$ cat config.mk
export PLATFORM = asap7
export DESIGN_NAME = pool_window_gen
export DESIGN_NICKNAME = d
export VERILOG_FILES = /design/src/rtl/pool_window_gen.sv
export SDC_FILE = /design/constraint.sdc
export NUM_CORES = 1
export LEC_CHECK = 0
export BUFFER_PORTS_ARGS = -buffer_cell BUFx2_ASAP7_75t_R
export CAP_MARGIN = 10
export CORE_UTILIZATION = 40
export CORNER = TC
export DETAILED_ROUTE_END_ITERATION = 8
export SLEW_MARGIN = 20
export SYNTH_ARGS = -nofsm -noshare
export SYNTH_HDL_FRONTEND = slang
export SYNTH_SLANG_ARGS = --single-unit
$ cat constraint.sdc
# times in ps, capacitances in fF
create_clock -name clk -period 390 [get_ports clk]
set_input_delay 58.5 -clock clk [delete_from_list [all_inputs] [get_ports clk]]
set_output_delay 58.5 -clock clk [all_outputs]
set_load 10 [all_outputs]
$ cat src/rtl/pool_window_gen.sv
// Streaming 3x3 window generator feeding the max-pool stage.
// Two line buffers plus a 3x3 shift register; stride gating uses phase counters.
module pool_window_gen #(
    parameter int DATA_W = 16,
    parameter int IMG_W  = 8,
    parameter int IMG_H  = 8,
    parameter int STRIDE = 1
) (
    input  logic              clk,
    input  logic              rst_n,
    input  logic              in_valid,
    output logic              in_ready,
    input  logic [DATA_W-1:0] din,
    output logic              out_valid,
    input  logic              out_ready,
    output logic [DATA_W-1:0] win1,
    output logic [DATA_W-1:0] win2,
    output logic [DATA_W-1:0] win3,
    output logic [DATA_W-1:0] win4,
    output logic [DATA_W-1:0] win5,
    output logic [DATA_W-1:0] win6,
    output logic [DATA_W-1:0] win7,
    output logic [DATA_W-1:0] win8,
    output logic [DATA_W-1:0] win9,
    output logic              frame_done
);
    localparam int CW = $clog2(IMG_W);
    localparam int RW = $clog2(IMG_H);
    localparam int SW = (STRIDE > 1) ? $clog2(STRIDE) : 1;
    localparam logic [CW-1:0] COL_LAST = CW'(IMG_W - 1);
    localparam logic [RW-1:0] ROW_LAST = RW'(IMG_H - 1);
    localparam logic [SW-1:0] PH_LAST  = SW'(STRIDE - 1);

    logic [CW-1:0]     r_col;
    logic [RW-1:0]     r_row;
    logic [SW-1:0]     r_cph;
    logic [SW-1:0]     r_rph;
    logic [DATA_W-1:0] r_sr  [9];
    logic [DATA_W-1:0] r_win [9];
    logic [DATA_W-1:0] r_lb1 [IMG_W];
    logic [DATA_W-1:0] r_lb2 [IMG_W];
    logic              r_ov;
    logic              r_fd;

    logic              w_acc;
    logic              w_col_last;
    logic              w_row_last;
    logic              w_col_ok;
    logic              w_row_ok;
    logic              w_complete;
    logic [DATA_W-1:0] w_sr_nxt [9];

    assign in_ready   = !(r_ov && !out_ready);
    assign w_acc      = in_valid && in_ready;
    assign w_col_last = (r_col == COL_LAST);
    assign w_row_last = (r_row == ROW_LAST);
    assign w_col_ok   = (r_col >= CW'(2));
    assign w_row_ok   = (r_row >= RW'(2));
    // Phase counters hold (c-2) mod STRIDE and (r-2) mod STRIDE once past the border.
    assign w_complete = w_acc && w_col_ok && w_row_ok && (r_cph == '0) && (r_rph == '0);

    always_comb begin
        for (int unsigned i = 0; i < 3; i++) begin
            w_sr_nxt[3*i]     = r_sr[3*i + 1];
            w_sr_nxt[3*i + 1] = r_sr[3*i + 2];
        end
        w_sr_nxt[2] = r_lb2[r_col];
        w_sr_nxt[5] = r_lb1[r_col];
        w_sr_nxt[8] = din;
    end

    always_ff @(posedge clk or negedge rst_n) begin
        if (!rst_n) begin
            r_col <= '0;
            r_row <= '0;
            r_cph <= '0;
            r_rph <= '0;
            r_ov  <= 1'b0;
            r_fd  <= 1'b0;
            for (int unsigned i = 0; i < 9; i++) begin
                r_sr[i]  <= '0;
                r_win[i] <= '0;
            end
        end else begin
            r_fd <= w_acc && w_col_last && w_row_last;
            if (w_acc) begin
                r_sr <= w_sr_nxt;
                if (w_col_last) begin
                    r_col <= '0;
                    r_cph <= '0;
                    if (w_row_last) begin
                        r_row <= '0;
                        r_rph <= '0;
                    end else begin
                        r_row <= r_row + RW'(1);
                        if (w_row_ok)
                            r_rph <= (r_rph == PH_LAST) ? '0 : r_rph + SW'(1);
                    end
                end else begin
                    r_col <= r_col + CW'(1);
                    if (w_col_ok)
                        r_cph <= (r_cph == PH_LAST) ? '0 : r_cph + SW'(1);
                end
            end
            if (w_complete) begin
                r_win <= w_sr_nxt;
                r_ov  <= 1'b1;
            end else if (out_ready) begin
                r_ov  <= 1'b0;
            end
        end
    end

    // Line-buffer RAM is intentionally not reset.
    always_ff @(posedge clk) begin
        if (w_acc) begin
            r_lb2[r_col] <= r_lb1[r_col];
            r_lb1[r_col] <= din;
        end
    end

    assign out_valid  = r_ov;
    assign frame_done = r_fd;
    assign win1 = r_win[0];
    assign win2 = r_win[1];
    assign win3 = r_win[2];
    assign win4 = r_win[3];
    assign win5 = r_win[4];
    assign win6 = r_win[5];
    assign win7 = r_win[6];
    assign win8 = r_win[7];
    assign win9 = r_win[8];
endmodule

==> results_tabular.tex, run 1 <==
\begin{tabular}{lr}
\hline
Metric & Value \\
\hline
\multicolumn{2}{l}{\textbf{Drt}} \\
Post-route DRC & 0 \\
M4 Wirelength & 596 um \\
Final WL & 7690 um \\
M2 layer wirelength in the final routing & around 3300 um \\
Detailed-route via count & between 20k and 25k \\
Routed M3 length & 3620 um \\
Total iterations of the first detailed-routing run & 4 \\
Average wire length per cell after detail routing & 2.66 um \\
Detailed Route Iter0 Violations & 425 \\
Detail Route Antenna Nets & 0 \\
Number of vias per cell & roughly 7.3 \\
\multicolumn{2}{l}{\textbf{Timing}} \\
Setup violators final & 1 \\
Final worst path period share & 100\% \\
Peak clock frequency supported by timing & between 2000 and 3000 MHz \\
Max Clock Skew & 13.7 ps \\
Worst slew margin & $\sim$23\% \\
Unrepaired setup endpoints after global routing & no \\
Minimum setup slack in the final design & -0.955 ps \\
Actual transition at the worst max-transition pin & about 250 ps \\
Final hold violations & 0 \\
Tmin final & a little under 400 ps \\
Count of pins over their slew limit & 0 \\
\multicolumn{2}{l}{\textbf{Critical path}} \\
Required time at the worst-slack endpoint & 472 ps \\
Element type at the critical path end & flop \\
Top cell family by delay on the critical path & compound AO/OA/AOI/OAI gates \\
Type of the setup path with the least slack & reg -> reg \\
Critical register-to-register path startpoint & r\_col[0] \\
Worst Path Max Fanout & 97 \\
Crit Reg-Reg Endpoint & r\_lb2[2][13] \\
Levels on crit path & 5 \\
Reg-to-reg slack, setup & -1 ps \\
Startpoint type of the worst setup path & flop \\
Cell-by-cell trace of the critical path & BUFx10 -> AND2x2 -> AO21x1 -> AOI22x1 -> OA31x2 \\
Worst Path Buf+Inv & 1 \\
End point of the critical path & r\_lb2[2][13] \\
Worst Path Arrival & around 470 ps \\
Worst path slowest cell & DFFASRHQNx1 \\
First element of the critical path & r\_col[0] \\
Slowest Stage Delay on Critical Path & roughly 83 ps \\
Depth of the worst register-to-register path & 5 \\
\multicolumn{2}{l}{\textbf{Power and ir drop}} \\
Worst IR drop on VDD & around 0.0072 V \\
LEAKAGE & 268 nW \\
Power per unit of standard cell area & between 20000 and 25000 nW/um\^{}2 \\
\multicolumn{2}{l}{\textbf{GRT}} \\
Pin count of the biggest net entering global routing & between 90 and 100 \\
GRT overflow & 0 \\
Via count of the first global-routing pass & between 15k and 20k \\
Overall fraction of global-route tracks in use & a little under a tenth \\
Wire length of the first global-routing pass & between 10000 and 15000 um \\
\multicolumn{2}{l}{\textbf{Die}} \\
Effective utilization at floorplan & between 40\% and 50\% \\
Die Span X & 31.2 um \\
Area of the core region & $\sim$840 um\^{}2 \\
Die area & between 900 and 1000 um\^{}2 \\
Number of cell rows & 107 \\
Boundary pin count & 167 \\
Die height & 31.2 um \\
\multicolumn{2}{l}{\textbf{Logic synthesis}} \\
Most used DFF post-synth & DFFHQNx1 \\
Cell Area, Synth & roughly 340 um\^{}2 \\
Yosys reg bits & approximately 500 \\
Synthesized area divided by synthesized cell count & about 0.15 um\^{}2 \\
Post-Syn Instances & roughly 2.3k \\
Async set-reset flop share out of synthesis & just under 50\% \\
Synth unique cells & 33 \\
Count of warnings emitted by yosys & 1 \\
Proportion of netlist area held by the largest area contributor & 27.5\% \\
Top post-synthesis cells by count & NAND2x1 (315), DFFHQNx1 (256), DFFASRHQNx1 (248), INVx1 (219), AO21x1 (211) \\
Cell accounting for the most synthesized area & DFFASRHQNx1 \\
Top cells by area, synth & DFFASRHQNx1 (28\%), DFFHQNx1 (22\%), NAND2x1 (8.1\%) \\
Dominant cell by count in the synthesized netlist & NAND2x1 \\
Sequential-to-total area share from yosys stat & between 40\% and 50\% \\
\multicolumn{2}{l}{\textbf{Clock tree}} \\
Clock slew at reported path FFs & between 15 and 20 ps \\
TritonCTS Buffers & 27 \\
CTS tree & built \\
CTS Root Buffer Type & BUFx8 \\
Clock tree buffer depth & 3 \\
Clock latency at the later pin of the worst-skew pair & approximately 100 ps \\
\# H-tree levels & 1 \\
Number of sinks on the clock net & just over 500 \\
\multicolumn{2}{l}{\textbf{Placement}} \\
Placed wire-length estimate & about 5200 um \\
Count of input and output buffers & roughly 170 \\
Pre-CTS setup slack & roughly 42 ps \\
Global placer's final weighted congestion & 0.564 \\
\multicolumn{2}{l}{\textbf{Cells and area}} \\
Signed area change from the synthesized netlist to the final layout & 10.8\% \\
Fin util & between 40 and 50\% \\
Antenna diode count & 0 \\
Final-stage net count & approximately 2.6k \\
Fraction of layout instances using a drive strength above 1 & between 30\% and 40\% \\
\multicolumn{2}{l}{\textbf{Run status}} \\
Outcome & finished, violations left \\
Failing checks & negative setup slack \\
\multicolumn{2}{l}{\textbf{Flow run}} \\
Number of maximum-capacitance violations & 0 \\
\multicolumn{2}{l}{\textbf{Min path}} \\
Min-Delay Path Class & in -> reg \\
\hline
\end{tabular}
-- timing repair --
item,CTS,global route
hold buffers,15,1
setup buffers,0,0
hold endpoints to repair,108,1
-- state kept, by name, indices dropped and copies added (netlist names), 3 cells and up --
| name | count |
|---|---|
| r_row | 3 |
| win3 | 16 |
| r_lb2 | 128 |
| win4 | 16 |
| win8 | 16 |
| win9 | 16 |
| win5 | 16 |
| win6 | 16 |
| r_lb1 | 128 |
| win2 | 16 |
| win1 | 16 |
| win7 | 16 |
| r_sr | 96 |
| r_col | 3 |
-- cells by family (layout without fill, tap and decap cells) --
group / Yosys count / in the layout / synth area share [%]
simple gates: 683 / 683 / 17.6
xor+xnor: 4 / 4 / 0.188
flops: 504 / 504 / 49.4
buf+inv: 408 / 523 / 7.00
other cells: 1 / 248 / 0.0128
compound gates: 661 / 661 / 25.8
-- stage by stage --
step / hold slack (ps) / std cells / TNS (ps) / cell area, um^2 / power (W)
after global routing: 2.21 / 2891 / 0 / 378 / 0.00902
after CTS: 0.0129 / 2890 / 0 / 378 / 0.00878
final: 3.82 / 2891 / -0.955 / 378 / 0.00876
after floorplan: 37.3 / 2508 / 0 / 352 / 0.00702
after global placement: 55.4 / 2826 / 0 / 366 / 0.00767
after detailed placement: 56.7 / 2826 / 0 / 366 / 0.00771
-- where the power goes --
group / internal [W] / switching (W)
Sequential: 0.00276 / 0.000478
Combinational: 0.00178 / 0.00265
Clock: 0.000546 / 0.000548
Total: 0.00508 / 0.00368
-- area by class of cell --
cell class / count / area (um^2)
Fill cell: 4063 / 464
Sequential cell: 504 / 169
Multi-Input combinational cell: 1348 / 149
Timing Repair Buffer: 254 / 21.7
Tie cell: 248 / 10.8
Clock buffer: 36 / 9.81
Inverter: 220 / 9.64
Tap cell: 268 / 7.81
Clock inverter: 13 / 1.15
-- layout by cell type (no fill, tap or decap), types with 2 or more instances in the layout --
| cell type | Yosys | layout |
|---|---|---|
| AOI21x1 | 52 | 52 |
| TIEHIx1 | 1 | 248 |
| AO33x2 | 9 | 9 |
| INVx5 | 0 | 2 |
| OA31x2 | 76 | 76 |
| AO31x2 | 90 | 90 |
| AO21x1 | 211 | 211 |
| INVx3 | 0 | 3 |
| AND2x2 | 179 | 179 |
| BUFx10 | 0 | 8 |
| OA21x2 | 147 | 147 |
| BUFx16f | 0 | 24 |
| DFFHQNx1 | 256 | 256 |
| BUFx24 | 0 | 2 |
| OR2x2 | 2 | 2 |
| INVx6 | 0 | 3 |
| BUFx3 | 26 | 48 |
| AOI22x1 | 18 | 18 |
| OR3x1 | 13 | 13 |
| INVx4 | 0 | 3 |
| OA211x2 | 46 | 46 |
| BUFx6f | 2 | 20 |
| NOR2x1 | 149 | 149 |
| OR4x1 | 6 | 6 |
| AO32x1 | 4 | 4 |
| INVx2 | 1 | 3 |
| DFFASRHQNx1 | 248 | 248 |
| BUFx8 | 0 | 4 |
| AND5x1 | 12 | 12 |
| NAND2x1 | 315 | 315 |
| XNOR2x2 | 3 | 3 |
| INVx1 | 219 | 219 |
| BUFx2 | 159 | 183 |
| AND3x1 | 6 | 6 |
| OAI21x1 | 2 | 2 |
| OA22x2 | 4 | 4 |
-- how the worst min path moves through the flow --
stage               slack, ps          from           end  cells past startpoint
global route                2       din[12]      r_sr[12]                      2
floorplan                  37         rst_n    frame_done                      0
global placement           55   r_lb2[3][8]   r_lb2[3][8]                      1
CTS                      0.01       din[12]      r_sr[12]                      2
finish                      4       din[12]      r_sr[12]                      2
detailed placement         57  r_lb2[3][15]  r_lb2[3][15]                      1
-- per-layer routing --
metal | share of wire [%] | vias to the layer above | GRT usage, %
M1 | - | 7830 | -
M2 | 43 | 12200 | 24.0
M3 | 47 | 1052 | 18.3
M4 | 7.7 | 132 | 1.56
M5 | 2.6 | 0 | 1.56
M6 | 0 | 0 | 0
M7 | 0 | - | 0
-- worst register-to-register path: stages, from the launching register on --
cell,delay [ps]
DFFASRHQNx1,83
BUFx10,48
AND2x2,116
AO21x1,26
AOI22x1,52
OA31x2,51
No activity file was read; power rests on OpenSTA's default activity.
==> run 2, diff against run 1 <==
--- a/config.mk
+++ b/config.mk
@@ -10,6 +10,7 @@
 export CORE_UTILIZATION = 40
 export CORNER = TC
 export DETAILED_ROUTE_END_ITERATION = 8
+export SETUP_SLACK_MARGIN = 10.0
 export SLEW_MARGIN = 20
 export SYNTH_ARGS = -nofsm -noshare
 export SYNTH_HDL_FRONTEND = slang
==> run 2 against run 1 <==
The flow now finishes without violations. Combinational power about the same. Core utilization increased by 0.064 points. Cell count increased by 0.14%. Register-to-register slack improved by 2 ps. Via count increased by 0.13%. Critical path type unchanged.
==> results_tabular.tex, run 2 (synthesis results as in run 1) <==
\begin{tabular}{lr}
\hline
Metric & Value \\
\hline
\multicolumn{2}{l}{\textbf{Die}} \\
Area of the core region & approximately 840 um\^{}2 \\
Boundary pin count & between 150 and 200 \\
Number of cell rows & between 100 and 150 \\
Die Span X & roughly 31 um \\
Effective utilization at floorplan & 40.5\% \\
Die area & 975 um\^{}2 \\
Die height & between 30 and 40 um \\
\multicolumn{2}{l}{\textbf{Clock tree}} \\
TritonCTS Buffers & 27 \\
CTS Root Buffer Type & BUFx8 \\
Clock tree buffer depth & 3 \\
CTS tree & built \\
Number of sinks on the clock net & roughly 500 \\
Clock slew at reported path FFs & approximately 18 ps \\
Clock latency at the later pin of the worst-skew pair & roughly 100 ps \\
\# H-tree levels & 1 \\
\multicolumn{2}{l}{\textbf{Drt}} \\
Total iterations of the first detailed-routing run & 4 \\
Detailed Route Iter0 Violations & 400 \\
Detail Route Antenna Nets & 0 \\
Number of vias per cell & 7.34 \\
Final WL & 7700 um \\
Detailed-route via count & 21.3k \\
Average wire length per cell after detail routing & 2.66 um \\
Post-route DRC & 0 \\
\multicolumn{2}{l}{\textbf{GRT}} \\
Pin count of the biggest net entering global routing & 98 \\
GRT overflow & 0 \\
Via count of the first global-routing pass & $\sim$19k \\
Overall fraction of global-route tracks in use & 9.28\% \\
Wire length of the first global-routing pass & between 10000 and 15000 um \\
\multicolumn{2}{l}{\textbf{Placement}} \\
Total placed instance area & between 300 and 400 um\^{}2 \\
Count of input and output buffers & approximately 170 \\
Global placer's final weighted congestion & 0.564 \\
Placed wire-length estimate & 5210 um \\
\multicolumn{2}{l}{\textbf{Cells and area}} \\
Final standard cell area without fillers & 379 um\^{}2 \\
Registers with the highest flip-flop counts & r\_lb1: 128 flops, r\_lb2: 128 flops, r\_sr: 96 flops \\
Final-stage net count & 2627 \\
Fraction of layout instances using a drive strength above 1 & about a third \\
Most frequent cells in the layout & NAND2x1 (315), DFFHQNx1 (256), DFFASRHQNx1 (248), TIEHIx1 (248), INVx1 (219) \\
Most frequent standard cell in the layout excluding fill and tap cells & NAND2x1 \\
Signed area change from the synthesized netlist to the final layout & 11.0\% \\
Fin util & $\sim$45\% \\
Antenna diode count & 0 \\
\multicolumn{2}{l}{\textbf{Power and ir drop}} \\
Power per unit of standard cell area & approximately 23000 nW/um\^{}2 \\
Switching fraction of total power & roughly two fifths \\
Power share of the combinational group & between 50 and 60\% \\
Register share of total power & 36.9\% \\
Worst IR drop on VDD & roughly 0.0072 V \\
LEAKAGE & around 270 nW \\
Internal portion of total power & just over 0.005 W \\
Reported net switching power & 0.00368 W \\
Clock share of power & between 10\% and 20\% \\
\multicolumn{2}{l}{\textbf{Critical path}} \\
Worst Path Arrival & approximately 470 ps \\
Top cell family by delay on the critical path & compound AO/OA/AOI/OAI gates \\
Element type at the critical path end & flop \\
Startpoint type of the worst setup path & flop \\
Required time at the worst-slack endpoint & roughly 470 ps \\
Worst Path Buf+Inv & 1 \\
Levels on crit path & 5 \\
Type of the setup path with the least slack & reg -> reg \\
Critical register-to-register path startpoint & r\_col[0] \\
Crit Reg-Reg Endpoint & r\_lb2[2][14] \\
End point of the critical path & r\_lb2[2][14] \\
First element of the critical path & r\_col[0] \\
Cell-by-cell trace of the critical path & BUFx10 -> AND2x2 -> AO21x1 -> AOI22x1 -> OA31x2 \\
Worst Path Max Fanout & between 90 and 100 \\
Reg-to-reg slack, setup & 0.6 ps \\
Worst path slowest cell & DFFASRHQNx1 \\
Depth of the worst register-to-register path & 5 \\
Slowest Stage Delay on Critical Path & $\sim$83 ps \\
\multicolumn{2}{l}{\textbf{Timing}} \\
Peak clock frequency supported by timing & roughly 2600 MHz \\
Final TNS setup & 0 ps \\
Tmin final & a little under 400 ps \\
Max Clock Skew & $\sim$13 ps \\
Worst slew margin & between 20\% and 30\% \\
Count of pins over their slew limit & 0 \\
Worst hold slack across all endpoints & approximately 3.2 ps \\
Unrepaired setup endpoints after global routing & yes \\
Final hold violations & 0 \\
Final worst path period share & 99.9\% \\
Actual transition at the worst max-transition pin & about 240 ps \\
Setup violators final & 0 \\
\multicolumn{2}{l}{\textbf{Flow run}} \\
Number of maximum-capacitance violations & 0 \\
\multicolumn{2}{l}{\textbf{Run status}} \\
Outcome & finished clean \\
\multicolumn{2}{l}{\textbf{Min path}} \\
Min-Delay Path Class & in -> reg \\
\hline
\end{tabular}
[run 2: changes by cell type in the layout (fill, tap and decap cells not counted)]
cell,change
BUFx3,+1
BUFx6f,+3
AO21x1,-1
AO21x2,+1
[run 2: power groups by stage]
stage	registers [W]	clock network, W	logic [W]
2_1_floorplan	0.00321	0	0.00381
3_3_place_gp	0.00329	0	0.00438
3_5_place_dp	0.00329	0	0.00442
4_1_cts	0.00324	0.00110	0.00443
5_1_grt	0.00328	0.00114	0.00462
6_report	0.00324	0.00110	0.00445
[run 2: worst min path at each step]
stage	from	end	slack (ps)	depth (start not counted)
after floorplan	rst_n	frame_done	37	0
after global placement	r_lb2[3][8]	r_lb2[3][8]	55	1
after detailed placement	r_lb2[3][15]	r_lb2[3][15]	57	1
after CTS	din[12]	r_sr[12]	0.01	2
after global routing	din[12]	r_sr[12]	2	2
final	din[12]	r_sr[12]	3	2
[run 2: layout make-up]
class                           instances  area [um^2]
Inverter                              220         9.64
Sequential cell                       504          169
Clock inverter                         13         1.15
Tie cell                              248         10.8
Multi-Input combinational cell       1348          149
Tap cell                              268         7.81
Clock buffer                           36         9.81
Timing Repair Buffer                  258         22.2
Fill cell                            4068          463
[run 2: timing repair]
action | 4_1_cts | 5_1_grt
hold endpoints to repair | 108 | 1
hold buffers | 15 | 1
setup buffers | 0 | 4
endpoints found under the setup margin | 0 | 7
[run 2: worst register-to-register path, stage delays in order, from the launching register on]
cell,delay (ps)
DFFASRHQNx1,83
BUFx10,48
AND2x2,114
AO21x1,26
AOI22x1,51
OA31x2,51
[run 2: per-stage QoR]
stage	total power [W]	setup WS [ps]	std cells
finish	0.00878	0.555	2895
global route	0.00904	6.99	2895
CTS	0.00878	37.2	2890
detailed placement	0.00771	41.6	2826
global placement	0.00767	48.3	2826
floorplan	0.00702	106	2508
[run 2: layer usage]
metal	wire length [um]	track usage, %
M7	0	0
M2	3280	24.0
M3	3620	18.3
M6	0	0
M4	599	1.56
M5	196	1.56
==> run 3, diff against run 2 <==
--- a/config.mk
+++ b/config.mk
@@ -10,6 +10,7 @@
 export CORE_UTILIZATION = 40
 export CORNER = TC
 export DETAILED_ROUTE_END_ITERATION = 8
+export PLACE_DENSITY_LB_ADDON = 0.08
 export SETUP_SLACK_MARGIN = 10.0
 export SLEW_MARGIN = 20
 export SYNTH_ARGS = -nofsm -noshare
==> run 3 against run 2 <==
Wire length is 3.2% higher. Cell count is 0.10% higher. Maximum frequency is 0.57% higher. Setup slack better by 2.2 ps. Largest power group unchanged. Sequential power hardly changed. Sequential share of layout area hardly changed.
==> results_tabular.tex, run 3 (synthesis results as in run 1) <==
\begin{tabular}{lr}
\hline
Metric & Value \\
\hline
\multicolumn{2}{l}{\textbf{Clock tree}} \\
Buffer count from post-CTS setup fixing & 0 \\
Clock slew at reported path FFs & around 17 ps \\
CTS tree & built \\
TritonCTS Buffers & 29 \\
Clock latency at the later pin of the worst-skew pair & about 100 ps \\
Post-CTS Hold Fix Bufs & 11 \\
CTS Root Buffer Type & BUFx8 \\
Number of sinks on the clock net & 504 \\
Number of gates given a new drive strength after cts & 0 \\
\# H-tree levels & 1 \\
Clock tree buffer depth & 3 \\
\multicolumn{2}{l}{\textbf{Critical path}} \\
Cell-by-cell trace of the critical path & BUFx24 -> AND2x2 -> AO21x1 -> AOI22x1 -> BUFx3 -> AO31x2 \\
Worst path slowest cell & DFFASRHQNx1 \\
Startpoint type of the worst setup path & flop \\
Element type at the critical path end & flop \\
Worst Path Max Fanout & $\sim$110 \\
Worst Path Buf+Inv & 2 \\
Slowest Stage Delay on Critical Path & between 80 and 90 ps \\
Required time at the worst-slack endpoint & about 470 ps \\
Worst Path Arrival & roughly 460 ps \\
Top cell family by delay on the critical path & buffers and inverters \\
Type of the setup path with the least slack & reg -> reg \\
\multicolumn{2}{l}{\textbf{Die}} \\
Die area & 975 um\^{}2 \\
Area of the core region & about 840 um\^{}2 \\
Boundary pin count & 167 \\
Number of cell rows & $\sim$110 \\
Die height & approximately 31 um \\
Effective utilization at floorplan & 40.5\% \\
Die Span X & between 30 and 40 um \\
\multicolumn{2}{l}{\textbf{Drt}} \\
Detailed-route via count & about 21k \\
Detailed Route Iter0 Violations & $\sim$470 \\
Post-route DRC & 0 \\
Average wire length per cell after detail routing & 2.74 um \\
Detail Route Antenna Nets & 0 \\
Number of vias per cell & between 7 and 8 \\
Total iterations of the first detailed-routing run & 4 \\
Final WL & $\sim$7900 um \\
\multicolumn{2}{l}{\textbf{Timing}} \\
Actual transition at the worst max-transition pin & approximately 250 ps \\
Final TNS setup & 0 ps \\
Worst slew margin & between 20\% and 30\% \\
Worst hold slack across all endpoints & 4.50 ps \\
Setup violators final & 0 \\
Final worst path period share & 99.3\% \\
Final hold violations & 0 \\
Max Clock Skew & approximately 11 ps \\
Unrepaired setup endpoints after global routing & no \\
Tmin final & between 300 and 400 ps \\
Count of pins over their slew limit & 0 \\
Peak clock frequency supported by timing & 2580 MHz \\
\multicolumn{2}{l}{\textbf{Cells and area}} \\
Registers with the highest flip-flop counts & r\_lb1: 128 flops, r\_lb2: 128 flops, r\_sr: 96 flops \\
Antenna diode count & 0 \\
Signed area change from the synthesized netlist to the final layout & 11.1\% \\
Most frequent cells in the layout & NAND2x1 (315), DFFHQNx1 (256), DFFASRHQNx1 (248), TIEHIx1 (248), INVx1 (219) \\
Final-stage net count & 2628 \\
Fraction of layout instances using a drive strength above 1 & between 30 and 40\% \\
Most frequent standard cell in the layout excluding fill and tap cells & NAND2x1 \\
\multicolumn{2}{l}{\textbf{Power and ir drop}} \\
LEAKAGE & $\sim$270 nW \\
Power per unit of standard cell area & between 20000 and 25000 nW/um\^{}2 \\
Worst IR drop on VDD & just over 0.007 V \\
Power consumption & between 0.008 and 0.009 W \\
\multicolumn{2}{l}{\textbf{GRT}} \\
GRT overflow & 0 \\
Via count of the first global-routing pass & 18.7k \\
Pin count of the biggest net entering global routing & 107 \\
Overall fraction of global-route tracks in use & around a tenth \\
Wire length of the first global-routing pass & between 10000 and 15000 um \\
\multicolumn{2}{l}{\textbf{Run status}} \\
Outcome & finished clean \\
\multicolumn{2}{l}{\textbf{Placement}} \\
Global placer's final weighted congestion & roughly 0.57 \\
Placed wire-length estimate & 5370 um \\
Count of input and output buffers & about 170 \\
\multicolumn{2}{l}{\textbf{Flow run}} \\
Number of maximum-capacitance violations & 0 \\
\multicolumn{2}{l}{\textbf{Min path}} \\
Min-Delay Path Class & in -> reg \\
\hline
\end{tabular}
## run 3: changes by cell type in the layout (fill, tap and decap cells not counted), sizes merged
cell and delta:
BUF +6, INV -3
## run 3: worst paths after layout
path                       slack, ps          from  cells past startpoint           end
setup / recovery                   3      r_col[0]                      6      r_sr[62]
hold / removal                     5       din[12]                      2  r_lb1[6][12]
setup reg to reg                   3      r_col[0]                      6      r_sr[62]
hold reg to reg                   56  r_lb2[7][15]                      1  r_lb2[7][15]
max in group asynchronous        275         rst_n                      4     r_sr[107]
min in group asynchronous         14         rst_n                      4      r_sr[98]
## run 3: power breakdown
part | internal (W) | switching [W] | total, W | leakage [nW]
sequential | 0.00276 | 0.000474 | 0.00324 | 104
clock | 0.000585 | 0.000546 | 0.00113 | 17.4
combinational | 0.00181 | 0.00268 | 0.00449 | 148
total | 0.00515 | 0.00370 | 0.00885 | 269
## run 3: metrics by stage
step / instance area (um^2) / instances / setup WS, ps / util (%)
2_1_floorplan: 352 / 2508 / 106 / -
3_3_place_gp: 367 / 2833 / 51.3 / 43.6
3_5_place_dp: 367 / 2833 / 52.6 / 43.6
4_1_cts: 379 / 2897 / 55.0 / 45.0
5_1_grt: 379 / 2898 / 10.5 / 45.0
6_report: 379 / 2898 / 2.77 / 45.0
## run 3: cell type report
cell class,count,area (um^2)
multi-input combinational,1348,149
sequential,504,169
fill,4156,463
tie,248,10.8
clock inverter,10,0.744
clock buffer,43,10.8
tap,268,7.81
inverter,220,9.64
timing repair buffer,257,21.9
## run 3: worst register-to-register path, stage delays in order, from the launching register on
cell and delay [ps]:
DFFASRHQNx1 81, BUFx24 46, AND2x2 119, AO21x1 26, AOI22x1 26, BUFx3 39, AO31x2 27
## run 3: metal layers
metal / part of all wire [%] / GRT usage [%] / wire length, um / vias up
M4: 6.2 / 1.47 / 492 / 146
M2: 45 / 25.0 / 3580 / 12400
M5: 1.9 / 1.22 / 147 / 0
M1: - / - / - / 7842
M6: 0 / 0 / 0 / 0
M3: 47 / 18.9 / 3720 / 861
M7: 0 / 0 / 0 / -
